### config.mk
export PLATFORM = asap7
export DESIGN_NAME = sample_feeder
export DESIGN_NICKNAME = d
export VERILOG_FILES = /design/src/rtl/sample_feeder.sv
export SDC_FILE = /design/constraint.sdc
export NUM_CORES = 1
export LEC_CHECK = 0
export BUFFER_PORTS_ARGS = -buffer_cell BUFx2_ASAP7_75t_R
export CELL_PAD_IN_SITES_DETAIL_PLACEMENT = 0
export CELL_PAD_IN_SITES_GLOBAL_PLACEMENT = 2
export CORE_UTILIZATION = 34
export CORNER = BC
export CTS_BUF_LIST = BUFx2_ASAP7_75t_R BUFx4_ASAP7_75t_R BUFx8_ASAP7_75t_R
export DETAILED_ROUTE_END_ITERATION = 10
export GPL_ROUTABILITY_DRIVEN = 0
export PLACE_DENSITY_LB_ADDON = 0.1
export REMOVE_ABC_BUFFERS = 1
export SLEW_MARGIN = 40
export SYNTH_ARGS = -nofsm -noshare
export SYNTH_HDL_FRONTEND = slang
export SYNTH_SLANG_ARGS = --single-unit
### constraint.sdc
# times in ps, capacitances in fF
create_clock -name clk -period 194 [get_ports clk]
set_input_delay 19.4 -clock clk [delete_from_list [all_inputs] [get_ports clk]]
set_output_delay 19.4 -clock clk [all_outputs]
set_load 0.5 [all_outputs]
### src/rtl/sample_feeder.sv
// Streams one block of samples out of a synchronous sample memory at a fixed
// read pace, with backpressure, abort, and a running count of completed blocks.
module sample_feeder #(
    parameter int WIDTH      = 3,
    parameter int BLOCK_LEN  = 16368,
    parameter int ADDR_WIDTH = 14,
    parameter int PACE       = 1
) (
    input  logic                  clk,
    input  logic                  global_reset,
    input  logic                  start,
    input  logic                  abort,
    input  logic                  hold,
    output logic                  mem_rd,
    output logic [ADDR_WIDTH-1:0] mem_addr,
    input  logic [WIDTH-1:0]      mem_data,
    output logic                  feed_reset,
    output logic                  data_available,
    output logic [WIDTH-1:0]      data,
    output logic                  feed_complete,
    output logic                  busy,
    output logic [15:0]           block_count
);

    typedef enum logic [2:0] {
        S_IDLE  = 3'd0,
        S_RESET = 3'd1,
        S_FEED  = 3'd2,
        S_DRAIN = 3'd3,
        S_DONE  = 3'd4
    } state_t;

    localparam logic [ADDR_WIDTH-1:0] LAST_ADDR   = ADDR_WIDTH'(BLOCK_LEN - 1);
    localparam logic [7:0]            PACE_RELOAD = 8'(PACE - 1);

    state_t                  state_q, state_d;
    logic [ADDR_WIDTH-1:0]   addr_q, addr_d;
    logic [7:0]              pace_q, pace_d;
    logic                    avail_q;
    logic [WIDTH-1:0]        data_q;
    logic [15:0]             count_q;
    logic                    rd_s;

    // A read issues only when the pace window is open and the consumer is not stalling.
    assign rd_s = (state_q == S_FEED) && (pace_q == 8'd0) && !hold;

    // Next-state, address and pace-counter logic.
    always_comb begin
        state_d = state_q;
        addr_d  = addr_q;
        pace_d  = pace_q;
        case (state_q)
            S_IDLE: begin
                if (start && !abort) begin
                    state_d = S_RESET;
                end else begin
                    state_d = S_IDLE;
                end
                addr_d = '0;
                pace_d = 8'd0;
            end
            S_RESET: begin
                if (abort) begin
                    state_d = S_IDLE;
                end else begin
                    state_d = S_FEED;
                end
                addr_d = '0;
                pace_d = 8'd0;
            end
            S_FEED: begin
                if (rd_s) begin
                    addr_d = addr_q + ADDR_WIDTH'(1);
                    pace_d = PACE_RELOAD;
                end else if (pace_q != 8'd0) begin
                    pace_d = pace_q - 8'd1;
                end else begin
                    pace_d = pace_q;
                end
                if (abort) begin
                    state_d = S_IDLE;
                end else if (rd_s && (addr_q == LAST_ADDR)) begin
                    state_d = S_DRAIN;
                end else begin
                    state_d = S_FEED;
                end
            end
            S_DRAIN: begin
                if (abort) begin
                    state_d = S_IDLE;
                end else begin
                    state_d = S_DONE;
                end
            end
            S_DONE: begin
                state_d = S_IDLE;
            end
            default: begin
                state_d = S_IDLE;
            end
        endcase
    end

    // State, strobe and counter registers; reset discards any in-flight read.
    always_ff @(posedge clk) begin
        if (global_reset) begin
            state_q <= S_IDLE;
            addr_q  <= '0;
            pace_q  <= 8'd0;
            avail_q <= 1'b0;
            data_q  <= '0;
            count_q <= 16'd0;
        end else begin
            state_q <= state_d;
            addr_q  <= addr_d;
            pace_q  <= pace_d;
            avail_q <= rd_s;
            if (avail_q) begin
                data_q <= mem_data;
            end
            if (state_q == S_DONE) begin
                count_q <= count_q + 16'd1;
            end
        end
    end

    // The memory returns data one cycle after the strobe, so the sample is
    // forwarded in its arrival cycle and captured for holding afterwards.
    assign data           = avail_q ? mem_data : data_q;
    assign data_available = avail_q;
    assign mem_rd         = rd_s;
    assign mem_addr       = addr_q;
    assign feed_reset     = (state_q == S_RESET);
    assign feed_complete  = (state_q == S_DONE);
    assign busy           = (state_q != S_IDLE);
    assign block_count    = count_q;

endmodule

==> impl_metrics.py, run 1 <==
metrics = {
    "status": {
        "status": "complete, no violations",
    },
    "sta": {
        "fin_tns_setup_ps": 0,
        "slew_headroom_pct": 82.11,
        "timing.final.max_slew_violations": 0,
        "post-route-min-period_ps": 192.8,
        "rsz0062_at_grt": "true",
        "setup_viol": 0,
        "timing.final.crit_share_pct": 99.39,
        "timing_hold_violations_final": 0,
        "tightestPinTransition_ps": 57.23,
        "max_freq_ghz": 5.186,
        "fin_worst_skew_ps": 4.104,
    },
    "critical_path": {
        "reg2reg_from": "block_count[2]$_SDFFE_PP0P_",
        "crit_fanout": 4,
        "worst-path-buf-inv": 2,
        "end_kind": "output port",
        "critical_path.cell_chain": "AND4x1 > BUFx3 > AND5x2 > BUFx3",
        "critical_path.slowest_cell": "DFFHQNx1",
        "crit_required_ps": 175,
        "worstSetupStartpoint": "pace_q[2]$_SDFFE_PP0P_",
        "start_kind": "flop",
        "crit_type": "reg -> out",
        "critical_path.most_common_cell": "BUFx3",
        "cp.arrival_ps": 173,
        "path_delay_family": "simple AND/OR/NAND/NOR gates",
        "worst_path_largest_cell_delay_ps": 51,
    },
    "synthesis": {
        "yosysSeqAreaShare_pct": 36.23,
        "yosysUniqueCellTypes": 32,
        "yosys.area.top_type": "DFFHQNx1",
        "netlist_top_cells_count": "DFFHQNx1 (45), INVx1 (41), AND3x1 (24), AND2x2 (16), OR3x1 (16)",
        "yosys_warnings": 1,
        "synth_comb_area_leader": "simple AND/OR/NAND/NOR gates",
        "yosys.area_share.adder_pct": 0,
        "synth.most_common_cell": "DFFHQNx1",
        "netlist.area_leader.share_pct": 36.23,
        "syn_inst": 285,
        "synth_area_leaders": "DFFHQNx1 (36%), AND3x1 (5.8%), INVx1 (5.0%)",
        "synth-seq-cells": 45,
        "synth_xor_area_share_pct": 1.771,
        "synth_compound_area_share_pct": 16.99,
        "async_reset_ff_share_pct": 0,
        "synth_simple_gate_area_share_pct": 35.99,
        "dominantRegCellSynth": "DFFHQNx1",
        "avgSynthCellArea_um2": 0.1271,
        "syn-cell-area_um2": 36.22,
    },
    "floorplan": {
        "die_w_um": 12.32,
        "start_util_pct": 35.33,
        "design.core.area_um2": 102.5,
        "die-area_um2": 151.8,
        "num_rows": 37,
        "io-pin-count": 46,
        "chipHeight_um": 12.32,
    },
    "detailed_routing": {
        "drt-vias-per-instance": 6.357,
        "drc": 0,
        "dr.pass1.iters": 3,
        "routed_wl_um": 763,
        "wl_m4_um": 47,
        "vias": 2778,
        "wire_per_inst_um": 1.746,
        "drt_iter0_drc": 47,
        "final_antenna_net_count": 0,
        "m2Wirelength_um": 324,
        "dr_wl_m3_um": 359,
    },
    "global_route": {
        "gr-usage-m3_pct": 12.02,
        "use_m2_pct": 14.17,
        "grt_first_pass_wirelength_um": 1211,
        "grt_start_max_net_pins": 14,
        "gr-max-usage-layer": "M2",
        "use_m4_pct": 2.089,
        "overflow": 0,
        "track_usage_pct": 6.217,
        "grt_pass1_vias": 2643,
    },
    "cts": {
        "cts_max_level": 2,
        "clk_latency_ps": 43,
        "cts-root-buf": "BUFx2",
        "cts_made_buffers": 5,
        "cts_tree": "built",
        "numClockSinks": 45,
        "path_clk_slew_ps": 32,
        "cts_buffer_depth": 2,
    },
    "placed_design": {
        "io_buffers": 45,
        "post_dp_cell_area_um2": 42.84,
        "dp.cells": 416,
        "place_hpwl_um": 592,
    },
    "final_layout": {
        "post-route-util_pct": 43.74,
        "insertedDiodeCount": 0,
        "nNetsFinal": 370,
        "fillers": 551,
        "area_growth_pct": 23.79,
        "design_area_um2": 44.83,
        "drive_gt1_share_pct": 41.05,
        "final_cells": 437,
    },
    "power_and_ir_drop": {
        "p_per_area_nw_per_um2": 12580,
        "peakVddDrop_v": 0.003601,
        "finalPower_uw": 564.1,
        "p_leak_uw": 0.03049,
    },
    "min_path": {
        "holdCritPathClass": "in -> reg",
        "worstHoldStart": "mem_data[0]",
    },
    "run": {
        "drv_cap": 0,
    },
}
## worst min-delay path, cell delays in order
cell	delay (ps)
BUFx2	11
NAND2x1	7
OAI21x1	6
AND2x2	13
## power breakdown
part	switching, µW	internal, µW	total [µW]
Sequential	0.524	348	349
Combinational	15.7	13.0	28.7
Clock	119	67.9	187
## path summary, 6_finish.rpt
kind                                       end  slack (ps)  cells past startpoint
setup reg to reg  block_count[11]$_SDFFE_PP0P_           5                      5
hold / removal            data_q[0]$_SDFF_PP0_         0.6                      4
hold reg to reg         pace_q[7]$_SDFFE_PP0P_          44                      2
setup / recovery                        mem_rd           1                      4
## layout make-up
class                           instances  area [µm²]  share of cell area (%)
Tap cell                               74       2.158                   4.813
Clock inverter                          1     0.07290                  0.1626
Timing Repair Buffer                   87       7.057                   15.74
Inverter                               42       1.852                   4.130
Clock buffer                            7      0.6124                   1.366
Sequential cell                        45       13.14                   29.30
Multi-Input combinational cell        181       19.95                   44.49
## through the flow
step                setup slack, ps  hold WS (ps)
floorplan                    -61.59         14.66
global placement              8.505         36.37
detailed placement            7.898         36.37
CTS                          -3.827       0.02850
global route                 -6.628       -0.1465
finish                        1.176        0.6057
## per-layer routing
| metal | share of wire [%] | vias up |
|---|---|---|
| M1 | - | 1150 |
| M2 | 42 | 1482 |
| M3 | 47 | 106 |
| M4 | 6.2 | 40 |
| M5 | 4.2 | 0 |
| M6 | 0 | 0 |
| M7 | 0 | - |
## registers in the layout (all words and copies together) (netlist names)
name and cells:
block_count 16, mem_addr 14, pace_q 8, data_q 3, state_q 3, data_available 1
## what timing repair did
item,4_1_cts,5_1_grt
setup endpoints to repair,2,3
endpoints found under the hold margin,7,2
gates resized for setup,3,2
cloned,0,0
setup buffers,5,2
hold buffers,4,2
pin swaps,2,1
## cell families (layout without fill, tap and decap cells)
family	after synthesis	after routing
AND/OR/NAND/NOR	129	129
buffers and inverters	59	137
XOR/XNOR	4	4
AO/OA/AOI/OAI	48	48
flip-flops	45	45
## cells in the final DEF (no fill, tap or decap)
cell type	n
OR2x4	1
OA21x2	10
NOR2x2	1
NAND2x1	8
NAND3x1	2
BUFx2	56
BUFx8	1
OA211x2	4
AND2x2	15
NOR2x1	9
BUFx3	34
AND4x1	9
INVx2	1
DFFHQNx1	44
OR4x1	12
OR2x2	6
DFFHQNx2	1
XOR2x2	1
OAI21x1	8
AOI21x1	7
AND5x1	5
OR5x1	9
OR3x1	16
OR3x4	2
AND5x2	1
INVx1	41
INVx3	1
AO31x2	2
NAND2x2	1
XNOR2x2	3
NOR3x1	7
AOI211x1	5
OA31x2	4
BUFx6f	3
AND2x4	1
AO21x1	8
AND3x1	24
Note: power is estimated with default switching activity, not from simulation.
==> run 2: changes to the inputs <==
--- a/config.mk
+++ b/config.mk
@@ -13,6 +13,7 @@
 export CTS_BUF_LIST = BUFx2_ASAP7_75t_R BUFx4_ASAP7_75t_R BUFx8_ASAP7_75t_R
 export DETAILED_ROUTE_END_ITERATION = 10
 export GPL_ROUTABILITY_DRIVEN = 0
+export MAX_ROUTING_LAYER = M5
 export PLACE_DENSITY_LB_ADDON = 0.1
 export REMOVE_ABC_BUFFERS = 1
 export SLEW_MARGIN = 40
==> impl_metrics.py, run 2 (synthesis results as in run 1) <==
metrics = {
    "status": {
        "status": "complete, no violations",
    },
    "sta": {
        "timing.final.crit_share_pct": 97.85,
        "hold_slack_ps": 2.557,
        "tightestPinTransition_ps": 54.01,
        "setup_viol": 0,
        "rsz0062_at_grt": "true",
        "slew_headroom_pct": 83.12,
        "post-route-min-period_ps": 189.8,
        "fin_worst_skew_ps": 4.720,
        "timing.final.max_slew_violations": 0,
        "timing_hold_violations_final": 0,
        "max_freq_ghz": 5.268,
        "fin_tns_setup_ps": 0,
    },
    "floorplan": {
        "design.core.area_um2": 102.5,
        "io-pin-count": 46,
        "num_rows": 37,
        "die_w_um": 12.32,
        "chipHeight_um": 12.32,
        "die-area_um2": 151.8,
        "start_util_pct": 35.33,
    },
    "final_layout": {
        "layout_common_cells": "BUFx2 (56), DFFHQNx1 (44), INVx1 (41)",
        "largest_reg_flops": 16,
        "final_common_cell": "BUFx2",
        "area_growth_pct": 23.23,
        "drive_gt1_share_pct": 41.05,
        "design_area_um2": 44.63,
        "insertedDiodeCount": 0,
        "nNetsFinal": 371,
    },
    "min_path": {
        "holdPathEnd": "state_q[0]$_SDFF_PP0_",
        "holdPathStages": 3,
        "worstHoldStart": "start",
        "holdCritPathClass": "in -> reg",
    },
    "detailed_routing": {
        "m2Wirelength_um": 332,
        "final_antenna_net_count": 0,
        "dr.pass1.iters": 4,
        "vias": 2754,
        "drc": 0,
        "drt_iter0_drc": 24,
        "drt-vias-per-instance": 6.302,
        "wire_per_inst_um": 1.792,
        "wl_m4_um": 47,
        "routed_wl_um": 783,
        "dr_wl_m3_um": 377,
    },
    "placed_design": {
        "post_dp_cell_area_um2": 42.66,
        "place_hpwl_um": 594.6,
        "io_buffers": 45,
    },
    "cts": {
        "cts-root-buf": "BUFx2",
        "clk_latency_ps": 42,
        "cts_buffer_depth": 2,
        "numClockSinks": 45,
        "cts_tree": "built",
        "path_clk_slew_ps": 31,
        "cts_made_buffers": 5,
        "cts_max_level": 2,
    },
    "power_and_ir_drop": {
        "p_leak_uw": 0.03018,
        "p_per_area_nw_per_um2": 12470,
        "peakVddDrop_v": 0.004922,
    },
    "global_route": {
        "overflow": 0,
        "track_usage_pct": 8.313,
        "grt_start_max_net_pins": 13,
        "grt_pass1_vias": 2680,
        "grt_first_pass_wirelength_um": 1243,
    },
    "critical_path": {
        "crit_type": "reg -> out",
        "crit_fanout": 4,
        "start_kind": "flop",
        "r2r_slack_ps": 6,
        "reg2reg_depth": 5,
        "cp.arrival_ps": 170,
        "end_kind": "output port",
        "reg2reg_from": "block_count[4]$_SDFFE_PP0P_",
        "timing.rr.end": "block_count[11]$_SDFFE_PP0P_",
        "crit_required_ps": 175,
    },
    "run": {
        "drv_cap": 0,
    },
}
run 2: cell types whose count changed in the layout (fill, tap and decap cells not counted), sizes merged:
| cell | previous run | this run |
|---|---|---|
| BUF | 94 | 95 |
| INV | 43 | 42 |
run 2: critical path: stages (launching register included):
cell      delay (ps)
DFFHQNx1          44
AND4x1            26
BUFx3             16
AND5x2            30
BUFx3             13
run 2: final cells by class:
class	count	area, µm²
clock buffers	7	0.6124
repair buffers	88	7.028
inverters	42	1.852
flip-flops and latches	45	13.14
well taps	74	2.158
fillers	540	57.87
multi-input cells	181	19.84
run 2: worst max-delay path by stage:
stage                                           start                      endpoint  slack [ps]  depth (start not counted)
after CTS                      pace_q[7]$_SDFFE_PP0P_                        mem_rd         0.6                          4
after global routing           pace_q[1]$_SDFFE_PP0P_                        mem_rd          -2                          4
after floorplan                 state_q[1]$_SDFF_PP0_  block_count[13]$_SDFFE_PP0P_         -62                          4
after global placement    block_count[4]$_SDFFE_PP0P_  block_count[11]$_SDFFE_PP0P_          10                          5
final                          pace_q[1]$_SDFFE_PP0P_                        mem_rd           4                          4
after detailed placement  block_count[4]$_SDFFE_PP0P_  block_count[11]$_SDFFE_PP0P_          10                          5
run 2: metal layers:
layer  global-route usage [%]  vias to the layer above  share of wire, %
M1                          -                     1151                 -
M2                      14.78                     1468                42
M3                      12.53                       98                48
M4                      2.116                       37               6.0
M5                      1.722                        0               3.3
M6                          -                        0                 0
M7                          -                        -                 0
run 2: where the power goes:
group	leakage (µW)	switching, µW	total, µW	internal (µW)
sequential	0.00747	0.651	349	348
clock	0.000413	115	180	64.9
combinational	0.0223	15.4	27.8	12.4
total	0.0302	131	556	425
run 2: what timing repair did:
action                                 in CTS  in global routing
pin swaps                                   2                  4
hold buffers                                3                  3
setup buffers                               6                  4
endpoints found under the hold margin       6                  3
setup endpoints to repair                   2                  3
gates resized for setup                     2                  1
run 2: stage by stage:
stage | setup slack (ps) | instances | utilization [%] | total power [µW]
after floorplan | -61.59 | 268 | - | 376.6
after global placement | 10.26 | 414 | 41.62 | 388.2
final | 4.180 | 437 | 43.54 | 556.5
after global routing | -1.624 | 437 | 43.54 | 571.3
after CTS | 0.6391 | 430 | 42.97 | 558.7
after detailed placement | 9.572 | 414 | 41.62 | 388.2
==> run 3: changes to the inputs <==
--- a/config.mk
+++ b/config.mk
@@ -8,12 +8,12 @@
 export BUFFER_PORTS_ARGS = -buffer_cell BUFx2_ASAP7_75t_R
 export CELL_PAD_IN_SITES_DETAIL_PLACEMENT = 0
 export CELL_PAD_IN_SITES_GLOBAL_PLACEMENT = 2
+export CORE_MARGIN = 1.2
 export CORE_UTILIZATION = 34
 export CORNER = BC
 export CTS_BUF_LIST = BUFx2_ASAP7_75t_R BUFx4_ASAP7_75t_R BUFx8_ASAP7_75t_R
 export DETAILED_ROUTE_END_ITERATION = 10
 export GPL_ROUTABILITY_DRIVEN = 0
-export MAX_ROUTING_LAYER = M5
 export PLACE_DENSITY_LB_ADDON = 0.1
 export REMOVE_ABC_BUFFERS = 1
 export SLEW_MARGIN = 40
==> impl_metrics.py, run 3 (synthesis results as in run 1) <==
metrics = {
    "status": {
        "status": "complete, no violations",
    },
    "global_route": {
        "grt_pass1_vias": 2691,
        "track_usage_pct": 5.936,
        "grt_start_max_net_pins": 15,
        "overflow": 0,
        "grt_first_pass_wirelength_um": 1266,
    },
    "critical_path": {
        "crit_required_ps": 175,
        "crit_fanout": 2,
        "critical_path.cell_chain": "AND4x2 > BUFx6f > AND5x2 > BUFx3",
        "cp.arrival_ps": 172,
        "critical_path.slowest_cell": "DFFHQNx1",
        "end_kind": "output port",
        "crit_type": "reg -> out",
        "reg2reg_from": "state_q[2]$_SDFF_PP0_",
        "start_kind": "flop",
        "reg2reg_depth": 5,
        "r2r_slack_ps": 5,
        "worst_path_largest_cell_delay_ps": 44,
        "timing.rr.end": "block_count[11]$_SDFFE_PP0P_",
        "worstSetupStartpoint": "pace_q[4]$_SDFFE_PP0P_",
    },
    "cts": {
        "cts_tree": "built",
        "path_clk_slew_ps": 33,
        "numClockSinks": 45,
        "cts_made_buffers": 5,
        "cts_max_level": 2,
        "cts_buffer_depth": 2,
        "clk_latency_ps": 42,
        "cts-root-buf": "BUFx2",
    },
    "placed_design": {
        "place_hpwl_um": 600.5,
        "io_buffers": 45,
        "dpl_worst_slack_ps": 8.235,
    },
    "floorplan": {
        "start_util_pct": 35.33,
        "chipHeight_um": 12.72,
        "num_rows": 37,
        "design.core.area_um2": 102.5,
        "die_w_um": 12.72,
        "io-pin-count": 46,
        "die-area_um2": 161.8,
    },
    "min_path": {
        "worstHoldStart": "abort",
        "holdCritPathClass": "in -> reg",
        "holdPathStages": 4,
        "holdPathEnd": "state_q[2]$_SDFF_PP0_",
    },
    "detailed_routing": {
        "wire_per_inst_um": 1.766,
        "vias": 2770,
        "dr.pass1.iters": 2,
        "routed_wl_um": 779,
        "drt_iter0_drc": 47,
        "drt-vias-per-instance": 6.281,
        "final_antenna_net_count": 0,
        "drc": 0,
    },
    "final_layout": {
        "post-route-util_pct": 43.90,
        "insertedDiodeCount": 0,
        "area_growth_pct": 24.23,
        "multi_input_area_um2": 19.90,
        "fillers": 579,
        "nNetsFinal": 374,
        "ff_latch_area_um2": 13.14,
        "drive_gt1_share_pct": 41.69,
        "largest_reg_flops": 16,
        "layout_common_cells": "BUFx2 (57), DFFHQNx1 (44), INVx1 (41)",
        "final_common_cell": "BUFx2",
    },
    "power_and_ir_drop": {
        "p_switching_uw": 141.0,
        "p_int_uw": 411.3,
        "p_per_area_nw_per_um2": 12280,
        "p_seq_share_pct": 63.2,
        "power_frac_comb_pct": 5.3,
        "clock_power_share_pct": 31.5,
        "p_leak_uw": 0.03078,
        "switching_share_pct": 25.52,
        "peakVddDrop_v": 0.004316,
    },
    "sta": {
        "post-route-worst-setup-slack_ps": 2.903,
        "post-route-min-period_ps": 191.1,
        "setup_viol": 0,
        "max_freq_ghz": 5.233,
        "rsz0062_at_grt": "true",
        "timing.final.crit_share_pct": 98.50,
        "tightestPinTransition_ps": 54.39,
        "timing.final.max_slew_violations": 0,
        "hold_slack_ps": 6.312,
        "fin_worst_skew_ps": 4.098,
        "slew_headroom_pct": 83.00,
        "timing_hold_violations_final": 0,
    },
    "run": {
        "drv_cap": 0,
    },
}
## run 3: per-layer routing
metal | up-vias | wire length [µm] | share of wire (%) | track usage (%)
M1 | 1158 | - | - | -
M2 | 1475 | 341 | 44 | 13.49
M3 | 102 | 373 | 48 | 11.82
M4 | 35 | 31 | 4.0 | 1.507
M5 | 0 | 33 | 4.2 | 2.102
M6 | 0 | 0 | 0 | 0
M7 | - | 0 | 0 | 0
## run 3: cell type report
cell class / instances / share of cell area (%)
clock buffer: 6 / 0.9721
sequential: 45 / 29.20
clock inverter: 2 / 0.3889
inverter: 42 / 4.115
multi-input combinational: 181 / 44.23
tap: 74 / 4.796
timing repair buffer: 91 / 16.30
## run 3: how the worst max path moves through the flow
stage	to	slack (ps)	depth (start not counted)
final	mem_rd	3	4
after detailed placement	block_count[8]$_SDFFE_PP0P_	8	5
after global placement	block_count[11]$_SDFFE_PP0P_	9	5
after global routing	mem_rd	-4	4
after CTS	feed_complete	0.1	4
after floorplan	block_count[13]$_SDFFE_PP0P_	-62	4
## run 3: what timing repair did
| action | 4_1_cts | 5_1_grt |
|---|---|---|
| endpoints found under the setup margin | 1 | 4 |
| hold buffers | 7 | 0 |
| resized for setup | 5 | 0 |
| hold endpoints to repair | 9 | 0 |
| setup buffers | 6 | 3 |
| pin swaps | 2 | 1 |
## run 3: metrics by stage
stage / setup TNS [ps] / std cells / power (µW) / cell area (µm²)
2_1_floorplan: -501.1 / 268 / 376.6 / 34.80
5_1_grt: -3.546 / 441 / 565.6 / 44.99
3_5_place_dp: 0 / 417 / 388.1 / 42.92
6_report: 0 / 441 / 552.3 / 44.99
4_1_cts: 0 / 438 / 556.3 / 44.73
3_3_place_gp: 0 / 417 / 388.1 / 42.92
## run 3: power groups by stage
stage	Clock [µW]	Sequential (µW)	Combinational, µW
finish	174	349	29.3
global route	186	349	30.9
CTS	178	349	29.6
detailed placement	0	363	25.4
global placement	0	363	25.5
floorplan	0	364	12.9
## run 3: worst max-delay path, delay by kind of cell (launching register included)
kind	cells	cell delay, ps
and+or+nand+nor	2	59
DFF	1	44
buffers and inverters	2	27
